## src/rtl/alu_pkg.sv

```systemverilog
// Shared definitions for the EXE-stage ALU: operation codes, default width
// and the status-flag bundle passed from the core to the output registers.
package alu_pkg;

  localparam int unsigned ALU_WIDTH = 16;

  localparam logic [1:0] ALU_AND = 2'b00;
  localparam logic [1:0] ALU_ADD = 2'b01;
  localparam logic [1:0] ALU_SUB = 2'b10;
  localparam logic [1:0] ALU_OR  = 2'b11;

  typedef struct packed {
    logic zero;
    logic negative;
    logic carry;
    logic overflow;
  } alu_flags_t;

  localparam alu_flags_t ALU_FLAGS_RESET = '{zero: 1'b1, negative: 1'b0,
                                            carry: 1'b0, overflow: 1'b0};

endpackage

```

## src/rtl/alu_core.sv

```systemverilog
// Combinational ALU datapath: computes the result for AND/ADD/SUB/OR and the
// status flags derived from that same result.
module alu_core
  import alu_pkg::*;
#(
  parameter int unsigned WIDTH = ALU_WIDTH
) (
  input  logic [WIDTH-1:0] a,
  input  logic [WIDTH-1:0] b,
  input  logic [1:0]       op,
  output logic [WIDTH-1:0] result,
  output alu_flags_t       flags
);

  logic [WIDTH:0] sum_ext;
  logic [WIDTH:0] diff_ext;
  logic           add_ovf;
  logic           sub_ovf;

  // Extended by one bit so the top bit is carry-out for ADD and borrow for SUB.
  always_comb begin
    sum_ext  = {1'b0, a} + {1'b0, b};
    diff_ext = {1'b0, a} - {1'b0, b};
    add_ovf  = (a[WIDTH-1] == b[WIDTH-1]) && (sum_ext[WIDTH-1] != a[WIDTH-1]);
    sub_ovf  = (a[WIDTH-1] != b[WIDTH-1]) && (diff_ext[WIDTH-1] != a[WIDTH-1]);
  end

  always_comb begin
    result         = '0;
    flags.carry    = 1'b0;
    flags.overflow = 1'b0;
    unique case (op)
      ALU_AND: result = a & b;
      ALU_ADD: begin
        result         = sum_ext[WIDTH-1:0];
        flags.carry    = sum_ext[WIDTH];
        flags.overflow = add_ovf;
      end
      ALU_SUB: begin
        result         = diff_ext[WIDTH-1:0];
        flags.carry    = diff_ext[WIDTH];
        flags.overflow = sub_ovf;
      end
      ALU_OR:  result = a | b;
      default: result = '0;
    endcase
    flags.zero     = (result == '0);
    flags.negative = result[WIDTH-1];
  end

endmodule

```

## src/rtl/alu.sv

```systemverilog
// EXE-stage ALU top: registers the core result and flags with one cycle of
// latency; synchronous reset clears the result and leaves Zero set.
module alu
  import alu_pkg::*;
#(
  parameter int unsigned WIDTH = ALU_WIDTH
) (
  input  logic             clk,
  input  logic             rst,
  input  logic [WIDTH-1:0] A,
  input  logic [WIDTH-1:0] B,
  input  logic [1:0]       ALUop,
  output logic [WIDTH-1:0] Output,
  output logic             Zero,
  output logic             Negative,
  output logic             Carry,
  output logic             Overflow
);

  logic [WIDTH-1:0] result_d;
  logic [WIDTH-1:0] result_q;
  alu_flags_t       flags_d;
  alu_flags_t       flags_q;

  alu_core #(
    .WIDTH (WIDTH)
  ) u_core (
    .a      (A),
    .b      (B),
    .op     (ALUop),
    .result (result_d),
    .flags  (flags_d)
  );

  always_ff @(posedge clk) begin
    if (rst) begin
      result_q <= '0;
      flags_q  <= ALU_FLAGS_RESET;
    end else begin
      result_q <= result_d;
      flags_q  <= flags_d;
    end
  end

  always_comb begin
    Output   = result_q;
    Zero     = flags_q.zero;
    Negative = flags_q.negative;
    Carry    = flags_q.carry;
    Overflow = flags_q.overflow;
  end

endmodule

```

## config.mk

```make
export PLATFORM = ihp-sg13g2
export DESIGN_NAME = alu
export DESIGN_NICKNAME = d
export VERILOG_FILES = /design/src/rtl/alu_pkg.sv /design/src/rtl/alu_core.sv /design/src/rtl/alu.sv
export SDC_FILE = /design/constraint.sdc
export NUM_CORES = 1
export LEC_CHECK = 0
export BUFFER_PORTS_ARGS = -buffer_cell sg13g2_buf_4
export CELL_PAD_IN_SITES_DETAIL_PLACEMENT = 0
export CELL_PAD_IN_SITES_GLOBAL_PLACEMENT = 1
export CORE_UTILIZATION = 48
export CTS_CLUSTER_DIAMETER = 150
export DETAILED_ROUTE_END_ITERATION = 10
export GPL_ROUTABILITY_DRIVEN = 1
export PLACE_DENSITY = 0.95
export SLEW_MARGIN = 40
export SYNTH_ARGS = -nofsm -noshare
export SYNTH_HDL_FRONTEND = slang
export SYNTH_HIERARCHICAL = 1
export SYNTH_SLANG_ARGS = --single-unit
```

## constraint.sdc

```tcl
create_clock -name clk -period 5 [get_ports clk]
set_input_delay 1.25 -clock clk [delete_from_list [all_inputs] [get_ports clk]]
set_output_delay 1.25 -clock clk [all_outputs]
set_load 0.1 [all_outputs]
```

==> results.md, run 1 <==
Routing:
- The detailed router finished its first iteration with between 300 and 400 violations.
- Summing over every cut layer, the via total after detailed routing is 3933.
- The first-pass iteration count of the detailed router is 4.
- The wire length per cell is ~22 µm.
- In this run the remaining antenna-violating nets after routing total 0.
- Summed over all layers, the routed wires come to between 10000 and 15000 µm.
- The number of DRC violations after detailed routing is 0.
- The vias per cell is ~6.4.

Die:
- Measured along the y axis, the die boundary spans ~150 µm.
- The die covers about 21000 µm².
- The count of pins on the block boundary is 56.
- The horizontal die dimension is ~150 µm.
- The core region is 11700 µm².
- The number of standard-cell rows in the floorplan is 28.
- The starting density of the core is 50.6%.
- The number of well-tap cells placed is 0.

Flow run:
- Max-cap violations in this run came to 0.

Power and ir drop:
- VDD sags by at most around 1.6 mV.
- For this design the static power due to leakage is between 300 and 400 nW.
- The total power divided by cell area is 85.4 nW/µm².
- The design draws around 0.00057 W.

Placed design:
- At the end of routability-driven placement, the weighted congestion stood at a little under 0.5.
- Summed over all nets, the half-perimeter wirelength after detailed placement is 11200 µm.
- The count of buffers added on input and output ports is 55.
- The cell count after placement is just over 600.

STA:
- The clock period could shrink to 3400 ps.
- In the final timing run, aggregate negative setup slack is 0 ps.
- For this run, the top clock speed supported by timing is roughly 0.29 GHz.
- Setup violations remaining at the end of the flow were counted as 0.
- The number of hold-slack violations in the final timing report came to 0.
- Hold timing on the final database bottoms out at a slack of around 1200 ps.
- The share of the clock period used by the worst path after layout is approximately 68%.
- The transition time at the pin with the least slew margin is roughly 450 ps.
- Setup repair after global routing left no endpoint under its margin.
- In this run the tightest slew margin relative to its limit is between 80% and 90%.
- The max-fanout violation count is 0.
- The number of pins exceeding their max-slew limit in the final report came to 0.

Global routing:
- The first global-routing pass estimated 22000 µm of wire.
- The overall fraction of global-route tracks in use is 8.44%.
- The via count of the first global-routing pass is between 3000 and 4000.
- Entering global routing, the biggest net connects 9 pins.
- Global routing finished with a remaining overflow of 0.
- The initial antenna violation count is 0.

Finish:
- The fraction of the core area covered by cells at the end of the flow is a little under three fifths.
- The final-stage net count is approximately 650.
- The antenna diode instance count is 0.
- The share of cells above drive strength 1 is around 11%.
- The final cell count without fillers is just over 600.
- The layout overhead on the synthesized area is 13.6%.

Clock tree:
- The root buffer cell chosen for the clock tree is sg13g2_buf_4.
- The number of buffers created by CTS is 5.
- The longest clock path from root to sink contains 2 buffers.
- The depth of the CTS H-tree is 2.
- The total clock sinks is 20.
- After clock tree synthesis, the clock-pin slew on the worst setup and hold paths is 40 ps.
- The TritonCTS clock tree is built.
- The setup fix buffers added after clock tree synthesis is 0.
- The number of resized instances in the post-cts repair step is 0.
- The count of hold buffers inserted by post-cts repair is 0.

Synth:
- The most common cell in the netlist is sg13g2_nand2_1.
- By area the synthesized netlist is led by sg13g2_dfrbpq_1 17%, sg13g2_o21ai_1 9.5%, sg13g2_nand2_1 8.1%, sg13g2_nor2_1 7.1%, sg13g2_a21oi_1 6.8%.
- A synthesized cell averages 10.8 µm².
- The total of warnings raised by yosys is 4.
- In the synthesized netlist, the cells that appear most often are 66 x sg13g2_nand2_1, 62 x sg13g2_o21ai_1, 58 x sg13g2_nor2_1.
- Of all cell types, the one taking the most synthesized area is sg13g2_dfrbpq_1.
- Synthesis handed over a netlist of 548 instances.
- The synthesis-stage register bit count is 20.
- After synthesis the cells add up to 5910 µm².
- Summed over its instances, the top area cell type makes up about 17% of the synthesized netlist area.
- The dominant register cell in the synthesized netlist is sg13g2_dfrbpq_1.
- The share of the Yosys chip area taken by registers is approximately 17%.
- The distinct cell type count of the synthesized netlist is 35.

Critical path:
- Of all nets on the critical path, the largest fanout is 8.
- The largest stage delay on the critical path is between 300 and 400 ps.
- Data arrives at the worst endpoint at between 3000 and 4000 ps.
- The family of cells with the greatest summed delay on the critical path is compound AO/OA/AOI/OAI gates.
- The critical path goes through buf_4, buf_1, a22oi_1, nor4_1, o21ai_1, a221oi_1, o21ai_1, a221oi_1, a22oi_1, inv_1, nand4_1, nor4_2, and4_1, or2_1.
- The critical path contains buffers and inverters numbering 3 combined.
- The cell at the slowest stage of the critical path is sg13g2_nor4_1.
- The element type at the critical path end is a flop.
- The worst setup path is of the in2reg kind.
- The element type at the critical path start is an input pin.
- For the worst setup path, the data required time is ~5100 ps.

Hold path:
- The tightest min-delay check is of the in2reg type.

Run status:
- The flow ran to the end, and the final reports show no timing, DRC or antenna violations.
-- cells in the final DEF (no fill, tap or decap), drive strengths merged, types with 21 or more instances in the layout --
cell type,netlist,layout
nand2b,21,21
nand2,66,66
buf,48,96
a221oi,22,22
nor2,59,59
o21ai,62,62
nor2b,34,34
inv,26,26
a21oi,45,45
-- metal layers --
| layer | wire (µm) | vias to the layer above | global-route usage [%] |
|---|---|---|---|
| Metal3 | 6100 | 124 | 13.6 |
| Metal4 | 562 | 5 | 0 |
| Metal5 | 22 | - | 0 |
| Metal1 | - | 2038 | - |
| Metal2 | 6620 | 1766 | 21.0 |
-- cell type report --
| type | instances | area, µm² |
|---|---|---|
| clock buffer | 5 | 72.6 |
| fill | 694 | 4970 |
| inverter | 26 | 142 |
| multi-input combinational | 453 | 4310 |
| sequential | 20 | 980 |
| tie | 20 | 145 |
| timing repair buffer | 91 | 1060 |
-- final timing paths --
path | start | end | slack [ps] | cells after the start
worst max-delay path | B[1] | Zero | 1600 | 14
worst min-delay path | rst | Output[9] | 1210 | 2
-- kinds of logic after synthesis --
family                    count (synthesis)  synth area share (%)
xor gates and xnor gates                  8                  1.96
buffers and inverters                    74                  10.3
and+or+nand+nor                         284                  42.2
muxes                                     5                  1.53
DFF                                      20                  16.6
AOI/OAI and AO/OA                       156                  27.3
other                                     1                 0.123
-- flip-flops by register name, summed over array words and instances (netlist names) --
register and cells:
Carry 1, Negative 1, Overflow 1, Zero 1, Output 16
-- through the flow --
| step | worst slack [ps] | area, µm² |
|---|---|---|
| floorplan | 1950 | 6050 |
| global placement | 1490 | 6640 |
| detailed placement | 1470 | 6640 |
| CTS | 1650 | 6710 |
| global route | 1410 | 6710 |
| finish | 1600 | 6710 |
-- power by group --
part	internal (W)	total [W]	switching, W
Combinational	0.0000968	0.000269	0.000172
Sequential	0.000234	0.000237	0.00000272
Clock	0.0000366	0.0000680	0.0000311
Total	0.000367	0.000573	0.000206
Power figures use the tool's default switching activity.
==> run 2, diff against run 1 <==
--- a/config.mk
+++ b/config.mk
@@ -8,11 +8,11 @@
 export BUFFER_PORTS_ARGS = -buffer_cell sg13g2_buf_4
 export CELL_PAD_IN_SITES_DETAIL_PLACEMENT = 0
 export CELL_PAD_IN_SITES_GLOBAL_PLACEMENT = 1
-export CORE_UTILIZATION = 48
+export CORE_UTILIZATION = 44
 export CTS_CLUSTER_DIAMETER = 150
 export DETAILED_ROUTE_END_ITERATION = 10
 export GPL_ROUTABILITY_DRIVEN = 1
-export PLACE_DENSITY = 0.95
+export PLACE_DENSITY = 0.91
 export SLEW_MARGIN = 40
 export SYNTH_ARGS = -nofsm -noshare
 export SYNTH_HDL_FRONTEND = slang
==> constraint.sdc (replaced) <==
create_clock -name clk -period 3.39 [get_ports clk]
set_input_delay 0.8475 -clock clk [delete_from_list [all_inputs] [get_ports clk]]
set_output_delay 0.8475 -clock clk [all_outputs]
set_load 0.1 [all_outputs]
==> run 2 against run 1 <==
Clock power is 49% higher. Hold slack worse by 400 ps. Combinational power is 48% higher. Design area hardly changed. Via count is 0.46% lower. Worst setup slack worse by 1100 ps. Non-clock buffer count stayed put. Die area is 6.9% higher. Sequential power is 47% higher. Sequential share of layout area hardly changed. Sequential cell count stayed put.
==> results.md, run 2 (synthesis results as in run 1) <==
Run status:
- The flow ran to the end, and the final reports show no timing, DRC or antenna violations.

Die:
- After floorplanning, the core was divided into 30 placement rows.
- The standard cell core area is around 13000 µm².
- The initial utilization of the core area, before any placement, comes to 45.2%.
- The die covers 22800 µm².
- Tap insertion was completed with 0 tapcells.
- The die is roughly 150 µm tall.
- Measured along the x axis, the die boundary spans around 150 µm.
- 56 I/O pins were placed.

Finish:
- The final-stage net count is about 650.
- In the layout the commonest cells are 66 x sg13g2_nand2_1, 62 x sg13g2_o21ai_1, 60 x sg13g2_buf_4, 58 x sg13g2_nor2_1, 44 x sg13g2_a21oi_1.
- The filler cell count in the final layout is about 840.
- The fraction of the core area covered by cells at the end of the flow is between 50% and 60%.
- The antenna diode instance count is 0.
- The register with the most flip-flops in the layout has 16 of them.
- Of the cells placed in the final design, the portion with a size suffix greater than 1 is between 10% and 20%.
- The finished layout holds 615 standard cells, fillers aside.
- The area of all placed cells without fillers is between 6000 and 7000 µm².
- The commonest non-fill, non-tap cell in the layout is sg13g2_nand2_1.
- The layout overhead on the synthesized area is 13.6%.

Critical path:
- The critical path in this run is classified as in2reg.
- STA puts the critical path data required time at roughly 3500 ps.
- The worst setup path is captured at a flop.
- The highest fanout seen on the critical path is 7.
- The element type at the critical path start is an input pin.
- Data on the critical path arrives at its endpoint at ~3000 ps.

Global routing:
- The maximum number of pins on one net before global-route repair is 9.
- The via count of the first global-routing pass is 3727.
- The wire length of the first global-routing pass is 22300 µm.
- For this run the aggregate overflow at the end of global routing stands at 0.
- For this run, the total global-route usage over all layers was measured as 8.20%.
- The initial antenna violation count is 0.

Routing:
- After detailed routing, the average wire length per cell comes to 22.4 µm.
- The first TritonRoute pass finished after 4 iterations.
- Wire segments on Metal3 add up to a little over 6000 µm in the final route.
- The number of DRC violations after detailed routing is 0.
- Dividing the detail-routed via count by the number of cells gives 6.37.
- The detailed router put a total of between 7000 and 8000 µm of wire on Metal2.
- The number of nets with antenna violations after routing is 0.
- The total via count after detailed routing is ~3900.
- The Metal4 routed wirelength is about 540 µm.
- The final wirelength is between 10000 and 15000 µm.
- The initial DRC count is ~320.

Placed design:
- Timing analysis after detailed placement gives a worst setup slack of between 300 and 400 ps.
- The routability congestion estimate from global placement is 0.508.
- Port buffering added 55 buffers.
- The final HPWL from detailed placement is ~12000 µm.
- Summing all placed instances gives a cell area of between 6000 and 7000 µm².
- Including well taps, the total number of placed cells is 610.

Power and ir drop:
- In this run the static leakage power is 418 nW.
- The total power divided by cell area is around 130 nW/µm².
- VDD sags by at most roughly 2.2 mV.

STA:
- Setup slack closes at approximately 460 ps.
- Setup repair after global routing left no endpoint under its margin.
- The setup violation total in the final timing report is 0.
- The worst path in the final design needs a cycle of slightly below 3000 ps, including I/O delays and setup.
- The max-fanout violation count is 0.
- The transition time at the pin with the least slew margin is between 300 and 400 ps.
- The number of pins exceeding their max-slew limit in the final report was 0.
- Static timing analysis puts the maximum clock frequency at 0.341 GHz.
- The number of hold-slack violations in the final timing report is 0.
- The worst pin sits at a relative slew slack of 86.3%.
- The share of the clock period used by the worst path after layout is 86.5%.
- The total negative slack for setup checks is 0 ps.

Clock tree:
- Buffers inserted during clock tree synthesis total 5.
- Counting every sink on the clock net gives 20.
- The depth of the CTS H-tree is 2.
- Hold repair after CTS inserted 0 buffers.
- After clock tree synthesis, the clock-pin slew on the worst setup and hold paths is 40 ps.
- The number of resized instances in the post-cts repair step is 0.
- The root cell of the clock tree is sg13g2_buf_4.
- The setup fix buffers added after clock tree synthesis is 0.
- TritonCTS built the clock tree.
- The clock passes through at most 2 buffers.

Flow run:
- Across the run, the number of max-cap violations was 0.

Hold path:
- The worst hold path belongs to the class in2reg.
==> run 2: cell types whose count changed in the layout (fill, tap and decap cells not counted) <==
| cell | delta |
|---|---|
| sg13g2_buf_1 | -1 |
| sg13g2_buf_2 | +1 |
==> run 2: stage by stage <==
| stage | hold slack [ps] | power (W) |
|---|---|---|
| finish | 804 | 0.000849 |
| global route | 794 | 0.000896 |
| CTS | 799 | 0.000848 |
| detailed placement | 1000 | 0.000746 |
| global placement | 1000 | 0.000739 |
| floorplan | 967 | 0.000648 |
==> run 2: metal layers <==
layer   part of all wire, %  GRT usage (%)  vias to the layer above
Metal2                   51           20.7                     1741
Metal5                    0              0                        -
Metal3                   45           12.9                      141
Metal4                  3.9          0.162                        0
Metal1                    -              -                     2033
==> run 2: critical path, stage by stage <==
cell	delay [ps]
sg13g2_buf_4	70
sg13g2_buf_1	120
sg13g2_inv_1	140
sg13g2_a221oi_1	180
sg13g2_nand4_1	250
sg13g2_a21o_1	190
sg13g2_and4_1	140
sg13g2_o21ai_1	270
sg13g2_a21oi_1	130
sg13g2_o21ai_1	70
sg13g2_nand4_1	240
sg13g2_nor3_2	110
sg13g2_and4_1	180
sg13g2_or2_1	70
==> run 2: worst paths after layout <==
path,to,slack (ps),from,cells after the start
max,Zero,460,A[2],14
min,Output[14],800,rst,2
==> run 2: where the power goes <==
group | internal, W | switching (W)
Sequential | 0.000345 | 0.00000403
Combinational | 0.000143 | 0.000256
Clock | 0.0000541 | 0.0000471
==> run 2: layout make-up <==
class / instances / area (µm²) / share of cell area, %
clock buffers: 5 / 72.6 / 1.08
inverters: 26 / 142 / 2.11
multi-input cells: 453 / 4310 / 64.3
flip-flops and latches: 20 / 980 / 14.6
tie cells: 20 / 145 / 2.16
repair buffers: 91 / 1060 / 15.8
==> run 3, diff against run 2 <==
--- a/config.mk
+++ b/config.mk
@@ -5,14 +5,15 @@
 export SDC_FILE = /design/constraint.sdc
 export NUM_CORES = 1
 export LEC_CHECK = 0
-export BUFFER_PORTS_ARGS = -buffer_cell sg13g2_buf_4
+export BUFFER_PORTS_ARGS = -buffer_cell sg13g2_buf_2
 export CELL_PAD_IN_SITES_DETAIL_PLACEMENT = 0
 export CELL_PAD_IN_SITES_GLOBAL_PLACEMENT = 1
-export CORE_UTILIZATION = 44
+export CORE_UTILIZATION = 45
+export CTS_BUF_LIST = sg13g2_buf_8
 export CTS_CLUSTER_DIAMETER = 150
 export DETAILED_ROUTE_END_ITERATION = 10
 export GPL_ROUTABILITY_DRIVEN = 1
-export PLACE_DENSITY = 0.91
+export PLACE_DENSITY = 0.92
 export SLEW_MARGIN = 40
 export SYNTH_ARGS = -nofsm -noshare
 export SYNTH_HDL_FRONTEND = slang
==> run 3 against run 2 <==
Core utilization increased by 0.25 points. Global-route usage is 0.29 points lower. Die area down 1.7%. Critical path type unchanged.
==> results.md, run 3 (synthesis results as in run 1) <==
STA:
- The max-fanout violation count is 0.
- The transition time at the pin with the least slew margin is 360 ps.
- The setup violation total in the final timing report is 0.
- The shortest period the worst path allows is between 2000 and 3000 ps.
- In this run the tightest slew margin relative to its limit is between 80% and 90%.
- Timing would allow up to roughly 0.34 GHz.
- The number of hold-slack violations in the final timing report is 0.
- The number of pins exceeding their max-slew limit in the final report is 0.
- The post-route worst setup slack is 436 ps.
- The total negative slack for setup checks is 0 ps.
- The share of the clock period used by the worst path after layout is between 80 and 90%.
- Setup repair after global routing left no endpoint under its margin.

Critical path:
- The data arrival time of the critical path is a little under 3000 ps.
- The worst endpoint required time is roughly 3400 ps.
- The highest fanout seen on the critical path is 7.
- The cell at the slowest stage of the critical path is sg13g2_o21ai_1.
- STA classifies the critical path endpoint as a flop.
- The launching instance or port of the critical path is A[2].
- The signal on the critical path passes through buf_2, buf_1, inv_1, a221oi_1, nand4_1, a21o_1, and4_1, o21ai_1, a21oi_2, mux2_1, o21ai_1, nor3_2, and4_1, or2_1.
- The startpoint-to-endpoint class of the critical path is in2reg.
- On the worst path, the slowest cell contributes a delay of about 280 ps.
- The number of buffers and inverters on the critical path is 3.
- The kind of cell with the highest combined delay along the critical path is compound AO/OA/AOI/OAI gates.
- The worst setup path is launched from an input pin.

Finish:
- In the layout the commonest cells are 66 x sg13g2_nand2_1, 62 x sg13g2_o21ai_1, 58 x sg13g2_nor2_1, 56 x sg13g2_buf_2, 44 x sg13g2_a21oi_1.
- In the final layout, the share of cells above drive strength 1 is between 10% and 20%.
- Once layout is complete, the cells apart from fillers number 616.
- The antenna diode instance count is 0.
- The area taken by flip-flops and latches is 980 µm².
- Fill cells in the final layout number 803.
- For this run, the post-layout net count is 654.
- The commonest non-fill, non-tap cell in the layout is sg13g2_nand2_1.
- From synthesis to final layout, the design area changed by 9.42%.
- In the final layout, the multi-input gates occupy approximately 4300 µm².
- The register with the most flip-flops in the layout has 16 of them.

Clock tree:
- TritonCTS built the clock tree.
- The clock drives 20 sinks.
- Clock-pin slew was measured on the worst setup and hold paths at ~30 ps.
- The tree is rooted in a sg13g2_buf_8.
- The number of gates resized after CTS was 0.
- The buffer depth of the longest clock path is 2.
- The number of hold buffers added after CTS was 0.
- Clock tree synthesis inserted a total of 5 buffers.
- In this run the post-CTS setup repair buffer count came out at 0.
- The depth of the CTS H-tree is 2.

Placed design:
- Prior to clock tree synthesis, the placed netlist has a worst setup slack of about 370 ps.
- Routability-driven placement finished with a final weighted congestion of between 0.4 and 0.5.
- The number of buffers added on ports is 55.
- The final HPWL from detailed placement is 11200 µm.
- After detailed placement, the design holds a cell count of between 600 and 700.

Global routing:
- The initial antenna violation count is 0.
- For this run, the total global-route usage over all layers was measured as ~7.9%.
- The via count of the first global-routing pass was roughly 3800.
- The final global-route overflow total is 0.
- The wire length of the first global-routing pass is ~22000 µm.
- Entering global routing, the biggest net connects 9 pins.

Die:
- The count of pins on the block boundary is 56.
- The horizontal die dimension is around 150 µm.
- The area of the die is between 20000 and 25000 µm².
- For this configuration, the core starts out at a cell density of 47.2%.
- The number of well-tap cells placed is 0.
- The initialized floorplan defines 29 standard-cell rows.
- The die is between 100 and 150 µm tall.
- The region available for standard cell placement spans ~13000 µm².

Hold path:
- The destination of the worst hold path is Carry.
- The class of the most critical hold timing path is in2reg.
- In this run the most critical hold path is launched from rst.
- The worst hold path passes through 2 cells.

Routing:
- After detailed routing, the number of remaining DRC violations is 0.
- In this run the remaining antenna-violating nets after routing total 0.
- After detailed routing, the number of vias per cell comes to about 6.5.
- The initial DRC count is about 250.
- The wire length per cell is approximately 22 µm.
- The first-pass iteration count of the detailed router is 5.
- Wires add up to approximately 13000 µm.
- The total via count after detailed routing is approximately 4000.

Flow run:
- Max-cap violations in this run came to 0.

Power and ir drop:
- The reported leakage power is a little under 400 nW.
- The worst-case IR drop observed on VDD is between 3 and 4 mV.
- The total power divided by cell area is between 100 and 150 nW/µm².

Run status:
- The run finished with clean final reports.
## run 3: cell type report
cell class | instances | share of cell area (%)
inverter | 26 | 2.19
sequential | 20 | 15.1
timing repair buffer | 92 | 11.9
tie | 20 | 2.24
multi-input combinational | 453 | 66.7
clock buffer | 5 | 1.82
## run 3: worst max path at each step
stage	end	slack, ps	cells after the start
6_report	Zero	440	14
5_1_grt	Zero	280	14
4_1_cts	Zero	510	14
3_5_place_dp	Zero	370	14
3_3_place_gp	Zero	420	13
2_1_floorplan	Zero	740	15
## run 3: per-layer routing
metal	track usage [%]	routed length, µm	up-vias
Metal4	0.0411	577	2
Metal3	12.7	6160	148
Metal5	0	9	-
Metal2	19.7	6610	1818
Metal1	-	-	2031
## run 3: stage by stage
step | hold WS (ps) | power [W] | utilization [%] | instance area (µm²)
after floorplan | 967 | 0.000648 | - | 6050
after global placement | 1020 | 0.000718 | 50.7 | 6350
after detailed placement | 1020 | 0.000724 | 50.7 | 6350
after CTS | 874 | 0.000889 | 51.7 | 6470
after global routing | 881 | 0.000937 | 51.7 | 6470
final | 879 | 0.000890 | 51.7 | 6470
## run 3: power by group
group          switching [W]  internal, W
sequential        0.00000321     0.000346
combinational       0.000253     0.000124
clock              0.0000551     0.000108
